**src/rtl/debounce_pkg.sv**
```systemverilog
// Shared types and constants for the input debouncer: per-channel FSM state encoding
// and synchronizer depth. The state encoding puts the accepted level in bit 1.
package debounce_pkg;

    // Bit 1 of the encoding is the accepted (debounced) level, so db_out is a plain state bit.
    typedef enum logic [1:0] {
        ST_LO   = 2'b00,
        WAIT_HI = 2'b01,
        ST_HI   = 2'b10,
        WAIT_LO = 2'b11
    } db_state_t;

    localparam int SYNC_STAGES = 2;

    function automatic logic level_of(input db_state_t st);
        return st[1];
    endfunction

endpackage

```
**src/rtl/debounce_channel.sv**
```systemverilog
// One debounce channel: SYNC_STAGES-deep synchronizer followed by a counter-based FSM.
// Edge pulses rise_p/fall_p exist only when DEBOUNCE_EDGE_EN is defined.
module debounce_channel
    import debounce_pkg::*;
#(
    parameter int DEBOUNCE_CYCLES = 16
) (
    input  logic clk,
    input  logic rst,
    input  logic raw_in,
    output logic db_out
`ifdef DEBOUNCE_EDGE_EN
    ,
    output logic rise_p,
    output logic fall_p
`endif
);

    localparam int CNT_W = $clog2(DEBOUNCE_CYCLES + 1);
    localparam logic [CNT_W-1:0] CNT_LAST = CNT_W'(DEBOUNCE_CYCLES - 1);
    localparam logic [CNT_W-1:0] CNT_ONE  = CNT_W'(1);

    logic [SYNC_STAGES-1:0] sync_reg;
    logic                   s;
    db_state_t              state_reg;
    db_state_t              state_next;
    logic [CNT_W-1:0]       cnt_reg;
    logic [CNT_W-1:0]       cnt_next;

    always_ff @(posedge clk) begin
        if (rst) begin
            sync_reg <= '0;
        end else begin
            sync_reg <= {sync_reg[SYNC_STAGES-2:0], raw_in};
        end
    end

    assign s = sync_reg[SYNC_STAGES-1];

    always_ff @(posedge clk) begin
        if (rst) begin
            state_reg <= ST_LO;
            cnt_reg   <= '0;
        end else begin
            state_reg <= state_next;
            cnt_reg   <= cnt_next;
        end
    end

    // The counter only advances below CNT_LAST, so it can never wrap.
    always_comb begin
        state_next = state_reg;
        cnt_next   = cnt_reg;
        case (state_reg)
            ST_LO: begin
                if (s) begin
                    state_next = WAIT_HI;
                    cnt_next   = CNT_ONE;
                end else begin
                    cnt_next   = '0;
                end
            end
            WAIT_HI: begin
                if (!s) begin
                    state_next = ST_LO;
                    cnt_next   = '0;
                end else if (cnt_reg == CNT_LAST) begin
                    state_next = ST_HI;
                    cnt_next   = '0;
                end else begin
                    cnt_next   = cnt_reg + CNT_ONE;
                end
            end
            ST_HI: begin
                if (!s) begin
                    state_next = WAIT_LO;
                    cnt_next   = CNT_ONE;
                end else begin
                    cnt_next   = '0;
                end
            end
            WAIT_LO: begin
                if (s) begin
                    state_next = ST_HI;
                    cnt_next   = '0;
                end else if (cnt_reg == CNT_LAST) begin
                    state_next = ST_LO;
                    cnt_next   = '0;
                end else begin
                    cnt_next   = cnt_reg + CNT_ONE;
                end
            end
            default: begin
                state_next = ST_LO;
                cnt_next   = '0;
            end
        endcase
    end

    always_comb begin
        db_out = level_of(state_reg);
    end

`ifdef DEBOUNCE_EDGE_EN
    logic rise_reg;
    logic fall_reg;

    // Pulses are computed from the level about to be registered, so they land on the db_out edge.
    always_ff @(posedge clk) begin
        if (rst) begin
            rise_reg <= 1'b0;
            fall_reg <= 1'b0;
        end else begin
            rise_reg <= !level_of(state_reg) &&  level_of(state_next);
            fall_reg <=  level_of(state_reg) && !level_of(state_next);
        end
    end

    assign rise_p = rise_reg;
    assign fall_p = fall_reg;
`endif

endmodule

```
**src/rtl/input_debouncer.sv**
```systemverilog
// N_CH independent debounce channels for raw switch/button levels.
// Optional feature macro: DEBOUNCE_EDGE_EN adds the rise_p/fall_p pulse ports.
module input_debouncer
    import debounce_pkg::*;
#(
    parameter int N_CH            = 2,
    parameter int DEBOUNCE_CYCLES = 16
) (
    input  logic            clk,
    input  logic            rst,
    input  logic [N_CH-1:0] raw_in,
    output logic [N_CH-1:0] db_out
`ifdef DEBOUNCE_EDGE_EN
    ,
    output logic [N_CH-1:0] rise_p,
    output logic [N_CH-1:0] fall_p
`endif
);

    genvar gi;
    generate
        for (gi = 0; gi < N_CH; gi++) begin : g_ch
            debounce_channel #(
                .DEBOUNCE_CYCLES(DEBOUNCE_CYCLES)
            ) u_ch (
                .clk   (clk),
                .rst   (rst),
                .raw_in(raw_in[gi]),
                .db_out(db_out[gi])
`ifdef DEBOUNCE_EDGE_EN
                ,
                .rise_p(rise_p[gi]),
                .fall_p(fall_p[gi])
`endif
            );
        end
    endgenerate

endmodule

```
**config.mk**
```make
export PLATFORM = ihp-sg13g2
export DESIGN_NAME = input_debouncer
export DESIGN_NICKNAME = d
export VERILOG_FILES = /design/src/rtl/debounce_pkg.sv /design/src/rtl/debounce_channel.sv /design/src/rtl/input_debouncer.sv
export SDC_FILE = /design/constraint.sdc
export NUM_CORES = 1
export LEC_CHECK = 0
export BUFFER_PORTS_ARGS = -buffer_cell sg13g2_buf_2
export CAP_MARGIN = 20
export CORE_AREA = 24 24 87 90
export CTS_BUF_LIST = sg13g2_buf_4 sg13g2_buf_8 sg13g2_buf_16
export DETAILED_ROUTE_END_ITERATION = 8
export DIE_AREA = 0 0 111 114
export PLACE_DENSITY = 0.51
export SLEW_MARGIN = 25
export SYNTH_ARGS = -nofsm -noshare
export SYNTH_HDL_FRONTEND = slang
export SYNTH_SLANG_ARGS = --single-unit
export TNS_END_PERCENT = 20
```
**constraint.sdc**
```tcl
create_clock -name clk -period 1.2 [get_ports clk]
set_clock_uncertainty 0.05 [all_clocks]
set_input_delay 0.18 -clock clk [delete_from_list [all_inputs] [get_ports clk]]
set_output_delay 0.18 -clock clk [all_outputs]
set_load 0.01 [all_outputs]
```
==> results of run 1 <==
[power by group]
part / total (mW) / switching (mW) / internal, mW
clock network: 0.288 / 0.131 / 0.158
logic: 0.0235 / 0.0126 / 0.0109
registers: 0.824 / 0.00294 / 0.821
total: 1.14 / 0.146 / 0.989
[stage by stage]
step | area [sq um] | util, % | std cells | worst slack, ns
floorplan | 1520 | - | 86 | 0.386
global placement | 1550 | 40.7 | 89 | 0.342
detailed placement | 1550 | 40.7 | 89 | 0.331
CTS | 1630 | 42.9 | 96 | 0.315
global route | 1630 | 42.9 | 96 | 0.269
finish | 1630 | 42.9 | 96 | 0.328
[critical path, delay by kind of cell (launching register included)]
| kind | cells | cell delay [ns] |
|---|---|---|
| simple gates | 2 | 0.30 |
| flops | 1 | 0.22 |
| mux | 1 | 0.18 |
[kinds of logic (layout without fill, tap and decap cells)]
logic type	Yosys count	after routing	synth area share, %
mux	2	2	2.60
compound gates	2	2	1.30
buf+inv	5	15	2.34
simple gates	33	33	21.6
xor+xnor	8	8	8.33
other cells	1	18	0.521
flops	18	18	63.3
[layout make-up]
cell class,count,area share [%]
clock buffer,5,4.45
clock inverter,2,0.667
inverter,2,0.667
multi-input combinational,45,28.9
sequential,18,54.1
tie,18,8.01
timing repair buffer,6,3.23
[path summary, 6_finish.rpt]
| check | end | cells past startpoint | startpoint | slack [ns] |
|---|---|---|---|---|
| worst max-delay path | g_ch[0].u_ch.state_reg[1] | 3 | g_ch[0].u_ch.cnt_reg[0] | 0.33 |
| worst min-delay path | g_ch[1].u_ch.sync_reg[0] | 2 | raw_in[1] | 0.1 |
| worst min register to register | g_ch[0].u_ch.sync_reg[1] | 1 | g_ch[0].u_ch.sync_reg[0] | 0.21 |
| worst max register to register | g_ch[0].u_ch.state_reg[1] | 3 | g_ch[0].u_ch.cnt_reg[0] | 0.33 |
[synthesized netlist by cell type]
| library cell | n | share of area [%] |
|---|---|---|
| o21ai_1 | 1 | 0.65 |
| nand4_1 | 1 | 0.78 |
| nor2_1 | 10 | 5.2 |
| a21oi_1 | 1 | 0.65 |
| nor2b_1 | 9 | 5.9 |
| nand2b_1 | 2 | 1.3 |
| nor4_2 | 1 | 1.6 |
| tiehi | 1 | 0.52 |
| nand2_1 | 5 | 2.6 |
| nor3_2 | 1 | 1.2 |
| buf_1 | 3 | 1.6 |
| xnor2_1 | 2 | 2.1 |
| dfrbpq_1 | 18 | 63 |
| xor2_1 | 6 | 6.3 |
| nand3_1 | 2 | 1.3 |
| nand3b_1 | 2 | 1.8 |
| inv_1 | 2 | 0.78 |
| mux2_1 | 2 | 2.6 |
[routing by layer]
metal / global-route usage (%) / up-vias
Metal3: 4.23 / 2
Metal1: - / 268
Metal4: 0 / 0
Metal5: 0 / -
Metal2: 4.55 / 176
==> qor.csv, run 1 <==
stage,metric,value,unit
layout,most frequent cells in the layout,"dfrbpq_1, tiehi, nor2_1",
placed_design,post-DP HPWL,1150,um
die,DIE WIDTH,111,um
route,DRT Pass-1 Iters,4,
die,Total Die Area,0.0127,sq mm
route,wire length per cell,15.7,um
critical_path,CP max FO,5,
timing,post-route clock period utilization,72.7,%
logic_synthesis,synth warn,1,
power_and_ir_drop,Power Dens Cells,696,mW/mm^2
critical_path,WP data required,1.22,ns
route,Post-route DRC,0,
clock_tree,clock sinks,18,
global_route,GR Overflow Total,0,
timing,Worst-Margin Slew,0.187,ns
clock_tree,CTS tree,done,
layout,ant diodes,0,
placed_design,Port Buf Inserts,5,
logic_synthesis,Post-Synthesis Cells,69,
critical_path,CP max stage cell,dfrbpq_1,
logic_synthesis,Yosys reg bits,18,
layout,Final nets,100,
layout,Area Overhead vs Synth,17.1,%
route,DR top layer,Metal4,
layout,# fillers,226,
route,DR WL Metal3,768,um
layout,number of flip-flops under the largest register name,10,
power_and_ir_drop,overall power,1.14,mW
timing,setup TNS,0,ns
timing,setup violators final,0,
timing,RSZ-0062 raised after global routing,no,
power_and_ir_drop,Leak,141,nW
critical_path,crit end category,register,
global_route,largest net degree at the start of global routing,8,
timing,Max Freq,1150,MHz
die,tapcells inserted,0,
clock_tree,"Clk pin slew, worst setup/hold paths",0.04,ns
power_and_ir_drop,Peak VDD IR,0.00276,V
layout,layout cell share with drive strength beyond 1,12.5,%
die,Die Height,114,um
critical_path,CP Data Arrival Time,0.89,ns
die,Core Region,0.00380,sq mm
logic_synthesis,Yosys cell types,18,
logic_synthesis,mean post-synth cell area,20.2,sq um
timing,Slew HR,92.5,%
timing,post-route minimum period,0.872,ns
timing,Slew Limit Fails,0,
route,final WL,1510,um
timing,Final Hold Fails,0,
critical_path,Setup CP Type,reg -> reg,
run_status,status,finished clean,
critical_path,critical path startpoint category,register,
die,Site Rows,16,
timing,max-fanout violation count,0,
die,Starting Density,36.6,%
clock_tree,later-pin clock latency in the skew report,0.18,ns
clock_tree,post-CTS setup buffers,0,
die,io pins,6,
critical_path,CP max stage delay,0.22,ns
route,vias per inst,4.65,
global_route,initial antenna violation count,0,
global_route,vias in the first global route,485,
run,Max Cap Violations,0,
clock_tree,PostCTS Resize Cnt,0,
global_route,Total GRT Usage,2.19,%
route,via count,446,
global_route,global-route wire length before repair,2740,um
min_path,class of the worst hold path,in -> reg,
clock_tree,Root Driver,buf_4,
layout,multi-input logic area,472,sq um
route,length of routed Metal4 wiring,2,um
timing,WHS,0.0951,ns
clock_tree,Longest Clk Path Bufs,2,
clock_tree,CTS hold repair buffers,0,
logic_synthesis,Post-Syn Area,0.00139,sq mm
clock_tree,# H-tree levels,2,
route,DRT iter0 DRCs,18,
layout,Sequential Area,882,sq um
logic_synthesis,"Seq/Total Area, Yosys",63.3,%
placed_design,Final GP Congestion,0.458,
route,WL Metal2,735,um
route,DRT antenna net count,0,
clock_tree,CTS buffer count,5,
critical_path,worst path cell trace,nand4_1 > nor3_2 > mux2_1,
(Power assumes the default switching activity.)
==> run 2, diff against run 1 <==
--- a/config.mk
+++ b/config.mk
@@ -11,7 +11,7 @@
 export CTS_BUF_LIST = sg13g2_buf_4 sg13g2_buf_8 sg13g2_buf_16
 export DETAILED_ROUTE_END_ITERATION = 8
 export DIE_AREA = 0 0 111 114
-export PLACE_DENSITY = 0.51
+export PLACE_DENSITY = 0.53
 export SLEW_MARGIN = 25
 export SYNTH_ARGS = -nofsm -noshare
 export SYNTH_HDL_FRONTEND = slang
==> constraint.sdc (replaced) <==
create_clock -name clk -period 0.8 [get_ports clk]
set_clock_uncertainty 0.05 [all_clocks]
set_input_delay 0.12 -clock clk [delete_from_list [all_inputs] [get_ports clk]]
set_output_delay 0.12 -clock clk [all_outputs]
set_load 0.01 [all_outputs]
==> qor.csv, run 2 (synthesis gave the netlist of run 1 again) <==
stage,metric,value,unit
run_status,status,"finished, violations left",
run_status,failing checks,negative setup slack,
power_and_ir_drop,Leak,131,nW
layout,# fillers,232,
route,final WL,1860,um
die,Site Rows,16,
timing,setup ws final,-0.0298,ns
placed_design,Port Buf Inserts,5,
critical_path,R2R Path End,g_ch[0].u_ch.state_reg[1],
critical_path,critical path startpoint category,register,
layout,layout cell share with drive strength beyond 1,13.2,%
min_path,worst hold path depth,2,
die,Starting Density,36.6,%
critical_path,CP max FO,2,
power_and_ir_drop,Int Pwr,1.49,mW
critical_path,WP data required,0.82,ns
route,DRT antenna net count,0,
layout,number of flip-flops under the largest register name,10,
route,DR WL Metal3,771,um
power_and_ir_drop,Flop pwr share,72.1,%
layout,Sequential Area,884,sq um
clock_tree,Longest Clk Path Bufs,2,
layout,Area Overhead vs Synth,27.6,%
timing,Slew HR,93.9,%
min_path,hold endpoint,g_ch[0].u_ch.sync_reg[0],
clock_tree,later-pin clock latency in the skew report,0.19,ns
route,Post-route DRC,0,
power_and_ir_drop,Switch Pwr,0.226,mW
route,length of routed Metal4 wiring,0,um
power_and_ir_drop,Peak VDD IR,0.00549,V
placed_design,post-DP HPWL,1370,um
placed_design,DP Worst Slack,-0.0265,ns
route,WL Metal2,1090,um
timing,Max Freq,1210,MHz
layout,multi-input logic area,472,sq um
route,DRT Pass-1 Iters,3,
global_route,global-route wire length before repair,3090,um
timing,RSZ-0062 raised after global routing,yes,
power_and_ir_drop,Clk pwr share,25.6,%
clock_tree,CTS hold repair buffers,0,
power_and_ir_drop,switching share of power,13.2,%
clock_tree,clock sinks,18,
timing,Worst-Margin Slew,0.154,ns
die,tapcells inserted,0,
clock_tree,# H-tree levels,2,
critical_path,FF-to-FF setup slack,-0.03,ns
clock_tree,Root Driver,buf_4,
timing,setup TNS,-0.0298,ns
timing,max-fanout violation count,0,
layout,Finished Cell Area,0.00178,sq mm
clock_tree,CTS buffer count,5,
layout,most frequent cells in the layout,"tiehi, dfrbpq_1, buf_1",
critical_path,r2r startpoint,g_ch[0].u_ch.cnt_reg[0],
route,DRT iter0 DRCs,34,
power_and_ir_drop,Power Dens Cells,963,mW/mm^2
critical_path,Setup CP Type,reg -> reg,
timing,setup violators final,1,
critical_path,CP Data Arrival Time,0.85,ns
timing,Final Hold Fails,0,
critical_path,Worst R2R Path Depth,3,
critical_path,crit end category,register,
run,Max Cap Violations,0,
layout,"commonest non-fill, non-tap cell in the layout",tiehi,
critical_path,worst path cell trace,nand4_1 > nor3_2 > mux2_1,
placed_design,DP Area,0.00165,sq mm
global_route,Total GRT Usage,2.42,%
timing,Slew Limit Fails,0,
route,wire length per cell,16.3,um
critical_path,CP max stage delay,0.19,ns
power_and_ir_drop,part of the power in combinational logic,2.3,%
route,vias per inst,4.30,
die,Total Die Area,0.0127,sq mm
timing,post-route minimum period,0.830,ns
global_route,initial antenna violation count,0,
global_route,GR Overflow Total,0,
global_route,largest net degree at the start of global routing,8,
clock_tree,CTS tree,done,
die,Core Region,0.00380,sq mm
timing,WHS,0.0306,ns
critical_path,CP max stage cell,dfrbpq_1,
clock_tree,"Clk pin slew, worst setup/hold paths",0.04,ns
min_path,class of the worst hold path,in -> reg,
min_path,HP Start,raw_in[0],
die,DIE WIDTH,111,um
placed_design,Final GP Congestion,0.458,
critical_path,Critical Path Start,g_ch[0].u_ch.cnt_reg[0],
die,io pins,6,
route,via count,490,
timing,post-route clock period utilization,104,%
die,Die Height,114,um
layout,Final nets,118,
layout,ant diodes,0,
global_route,vias in the first global route,524,
run 2: cell count changes in the layout (fill, tap and decap cells not counted):
cell,previous run,this run
buf_4,5,7
dfrbpq_1,18,17
dfrbpq_2,0,1
buf_1,1,17
run 2: power by group through the flow:
stage	clock network [mW]	logic, mW	registers, mW
2_1_floorplan	0	0.0266	1.25
3_3_place_gp	0	0.0375	1.25
3_5_place_dp	0	0.0378	1.25
4_1_cts	0.455	0.0382	1.23
5_1_grt	0.500	0.0449	1.23
6_report	0.438	0.0396	1.23
run 2: worst max-delay path, delay by kind of cell, from the launching register on:
kind	cells	cell delay (ns)
and+or+nand+nor	2	0.28
DFF	1	0.19
muxes	1	0.18
run 2: cell type report:
| type | count | share of cell area [%] |
|---|---|---|
| Timing Repair Buffer | 24 | 11.1 |
| Clock inverter | 2 | 0.612 |
| Tie cell | 18 | 7.35 |
| Multi-Input combinational cell | 45 | 26.5 |
| Inverter | 2 | 0.612 |
| Clock buffer | 5 | 4.08 |
| Sequential cell | 18 | 49.7 |
run 2: what timing repair did:
action                                  4_1_cts  5_1_grt
endpoints found under the setup margin        7       10
setup buffers                                 1        3
gates resized for setup                       0        1
pin swaps                                     2        6
run 2: worst max-delay path by stage:
stage          slack, ns                         to
2_1_floorplan     0.0005  g_ch[0].u_ch.state_reg[1]
3_3_place_gp       -0.02  g_ch[0].u_ch.state_reg[1]
3_5_place_dp       -0.03  g_ch[0].u_ch.state_reg[1]
4_1_cts            -0.04  g_ch[0].u_ch.state_reg[1]
5_1_grt            -0.09  g_ch[0].u_ch.state_reg[1]
6_report           -0.03  g_ch[0].u_ch.state_reg[1]
run 2: per-stage QoR:
stage	total power, mW	instances	util [%]
final	1.71	114	46.8
after global routing	1.78	114	46.8
after CTS	1.73	111	45.9
after detailed placement	1.29	103	43.4
after global placement	1.29	103	43.4
after floorplan	1.27	86	-
run 2: per-layer routing:
layer | track usage, % | vias up | part of all wire [%]
Metal2 | 6.17 | 184 | 59
Metal1 | - | 304 | -
Metal3 | 3.81 | 2 | 41
Metal5 | 0 | - | 0
Metal4 | 0 | 0 | 0
==> run 3, diff against run 2 <==
--- a/config.mk
+++ b/config.mk
@@ -11,7 +11,7 @@
 export CTS_BUF_LIST = sg13g2_buf_4 sg13g2_buf_8 sg13g2_buf_16
 export DETAILED_ROUTE_END_ITERATION = 8
 export DIE_AREA = 0 0 111 114
-export PLACE_DENSITY = 0.53
+export PLACE_DENSITY_LB_ADDON = 0.08
 export SLEW_MARGIN = 25
 export SYNTH_ARGS = -nofsm -noshare
 export SYNTH_HDL_FRONTEND = slang
==> qor.csv, run 3 (synthesis gave the netlist of run 1 again) <==
stage,metric,value,unit
die,DIE WIDTH,111,um
clock_tree,# H-tree levels,2,
power_and_ir_drop,Leak,129,nW
clock_tree,clock sinks,18,
clock_tree,CTS buffer count,5,
placed_design,Final GP Congestion,0.458,
layout,Sequential Area,887,sq um
layout,layout cell share with drive strength beyond 1,17.7,%
clock_tree,"Clk pin slew, worst setup/hold paths",0.04,ns
route,via count,513,
die,tapcells inserted,0,
layout,# fillers,248,
critical_path,R2R Path End,g_ch[0].u_ch.state_reg[1],
critical_path,critical path startpoint category,register,
timing,RSZ-0062 raised after global routing,yes,
placed_design,post-DP HPWL,1320,um
layout,number of flip-flops under the largest register name,10,
critical_path,FF-to-FF setup slack,-0.007,ns
die,Starting Density,36.6,%
layout,Final nets,117,
power_and_ir_drop,overall power,1.72,mW
timing,setup violators final,1,
global_route,GR Overflow Total,0,
run_status,status,"finished, violations left",
critical_path,CP max stage delay,0.19,ns
route,DR top layer,Metal3,
global_route,vias in the first global route,512,
timing,Max Freq,1240,MHz
route,final WL,1780,um
min_path,hold endpoint,g_ch[0].u_ch.sync_reg[0],
die,Total Die Area,0.0127,sq mm
layout,ant diodes,0,
critical_path,Setup CP Type,reg -> reg,
global_route,Total GRT Usage,2.27,%
route,wire length per cell,15.7,um
die,Die Height,114,um
layout,multi-input logic area,483,sq um
placed_design,Port Buf Inserts,5,
timing,Slew Limit Fails,0,
critical_path,CP max stage cell,dfrbpq_1,
layout,"commonest non-fill, non-tap cell in the layout",tiehi,
clock_tree,Longest Clk Path Bufs,2,
timing,setup ws final,-0.00651,ns
critical_path,CP Data Arrival Time,0.83,ns
critical_path,CP max FO,2,
die,io pins,6,
route,Post-route DRC,0,
run_status,failing checks,negative setup slack,
critical_path,Worst R2R Path Depth,3,
route,vias per inst,4.54,
timing,post-route minimum period,0.807,ns
die,Site Rows,16,
global_route,initial antenna violation count,0,
power_and_ir_drop,Peak VDD IR,0.00643,V
timing,Worst-Margin Slew,0.169,ns
run,Max Cap Violations,0,
min_path,HP Start,raw_in[0],
route,DRT antenna net count,0,
layout,Area Overhead vs Synth,27.7,%
die,Core Region,0.00380,sq mm
route,DRT Pass-1 Iters,3,
global_route,global-route wire length before repair,2840,um
min_path,class of the worst hold path,in -> reg,
route,WL Metal2,1030,um
layout,most frequent cells in the layout,"tiehi, buf_1, dfrbpq_1",
route,DR WL Metal3,748,um
layout,Layout Utilization,46.8,%
timing,Slew HR,93.3,%
placed_design,DP Worst Slack,-0.0134,ns
timing,WHS,0.0289,ns
timing,post-route clock period utilization,101,%
critical_path,worst path cell trace,nand4_1 > nor3_2 > mux2_1,
critical_path,WP data required,0.82,ns
min_path,worst hold path depth,2,
timing,Final Hold Fails,0,
clock_tree,Root Driver,buf_4,
critical_path,r2r startpoint,g_ch[0].u_ch.cnt_reg[3],
global_route,largest net degree at the start of global routing,8,
critical_path,crit end category,register,
placed_design,DP Area,0.00165,sq mm
route,length of routed Metal4 wiring,0,um
layout,Finished Cell Area,0.00178,sq mm
timing,max-fanout violation count,0,
clock_tree,CTS tree,done,
clock_tree,later-pin clock latency in the skew report,0.19,ns
power_and_ir_drop,Power Dens Cells,967,mW/mm^2
route,DRT iter0 DRCs,17,
[run 3: cell count changes in the layout (fill, tap and decap cells not counted), sizes merged]
| cell | delta |
|---|---|
| buf | -1 |
[run 3: how the worst max path moves through the flow]
stage                           endpoint  slack (ns)                    start  cells after the start
3_3_place_gp   g_ch[0].u_ch.state_reg[1]      -0.008  g_ch[0].u_ch.cnt_reg[1]                      3
3_5_place_dp   g_ch[0].u_ch.state_reg[1]       -0.01  g_ch[0].u_ch.cnt_reg[1]                      3
6_report       g_ch[0].u_ch.state_reg[1]      -0.007  g_ch[0].u_ch.cnt_reg[3]                      3
4_1_cts        g_ch[0].u_ch.state_reg[1]       -0.02  g_ch[0].u_ch.cnt_reg[0]                      3
2_1_floorplan  g_ch[0].u_ch.state_reg[1]      0.0005  g_ch[0].u_ch.cnt_reg[1]                      3
5_1_grt        g_ch[1].u_ch.state_reg[1]       -0.06  g_ch[1].u_ch.cnt_reg[0]                      3
[run 3: where the power goes]
group / switching (mW) / total, mW / internal [mW]
clock: 0.208 / 0.445 / 0.237
sequential: 0.00339 / 1.24 / 1.23
combinational: 0.0218 / 0.0406 / 0.0188
total: 0.233 / 1.72 / 1.49
[run 3: cell type report]
| class | count | area share (%) |
|---|---|---|
| Clock buffer | 5 | 4.08 |
| Clock inverter | 2 | 0.612 |
| Inverter | 2 | 0.612 |
| Multi-Input combinational cell | 45 | 27.1 |
| Sequential cell | 18 | 49.8 |
| Tie cell | 18 | 7.34 |
| Timing Repair Buffer | 23 | 10.4 |
[run 3: worst max-delay path, delay by kind of cell, from the launching register on]
kind,cells,cell delay [ns]
flip-flops,1,0.19
multiplexers,1,0.18
AND/OR/NAND/NOR,2,0.27
[run 3: repair_timing]
action | CTS | global route
hold buffers | 0 | 0
resized for setup | 0 | 6
endpoints found under the setup margin | 8 | 11
setup buffers | 0 | 3
pin swaps | 5 | 10
[run 3: per-layer routing]
layer   track usage [%]  up-vias
Metal3             3.47        0
Metal1                -      302
Metal2             5.94      211
Metal5                0        -
Metal4                0        0
[run 3: through the flow]
step / setup TNS (ns) / instances
5_1_grt: -0.383 / 113
6_report: -0.00651 / 113
3_3_place_gp: -0.0130 / 103
3_5_place_dp: -0.0162 / 103
4_1_cts: -0.0401 / 110
2_1_floorplan: 0 / 86
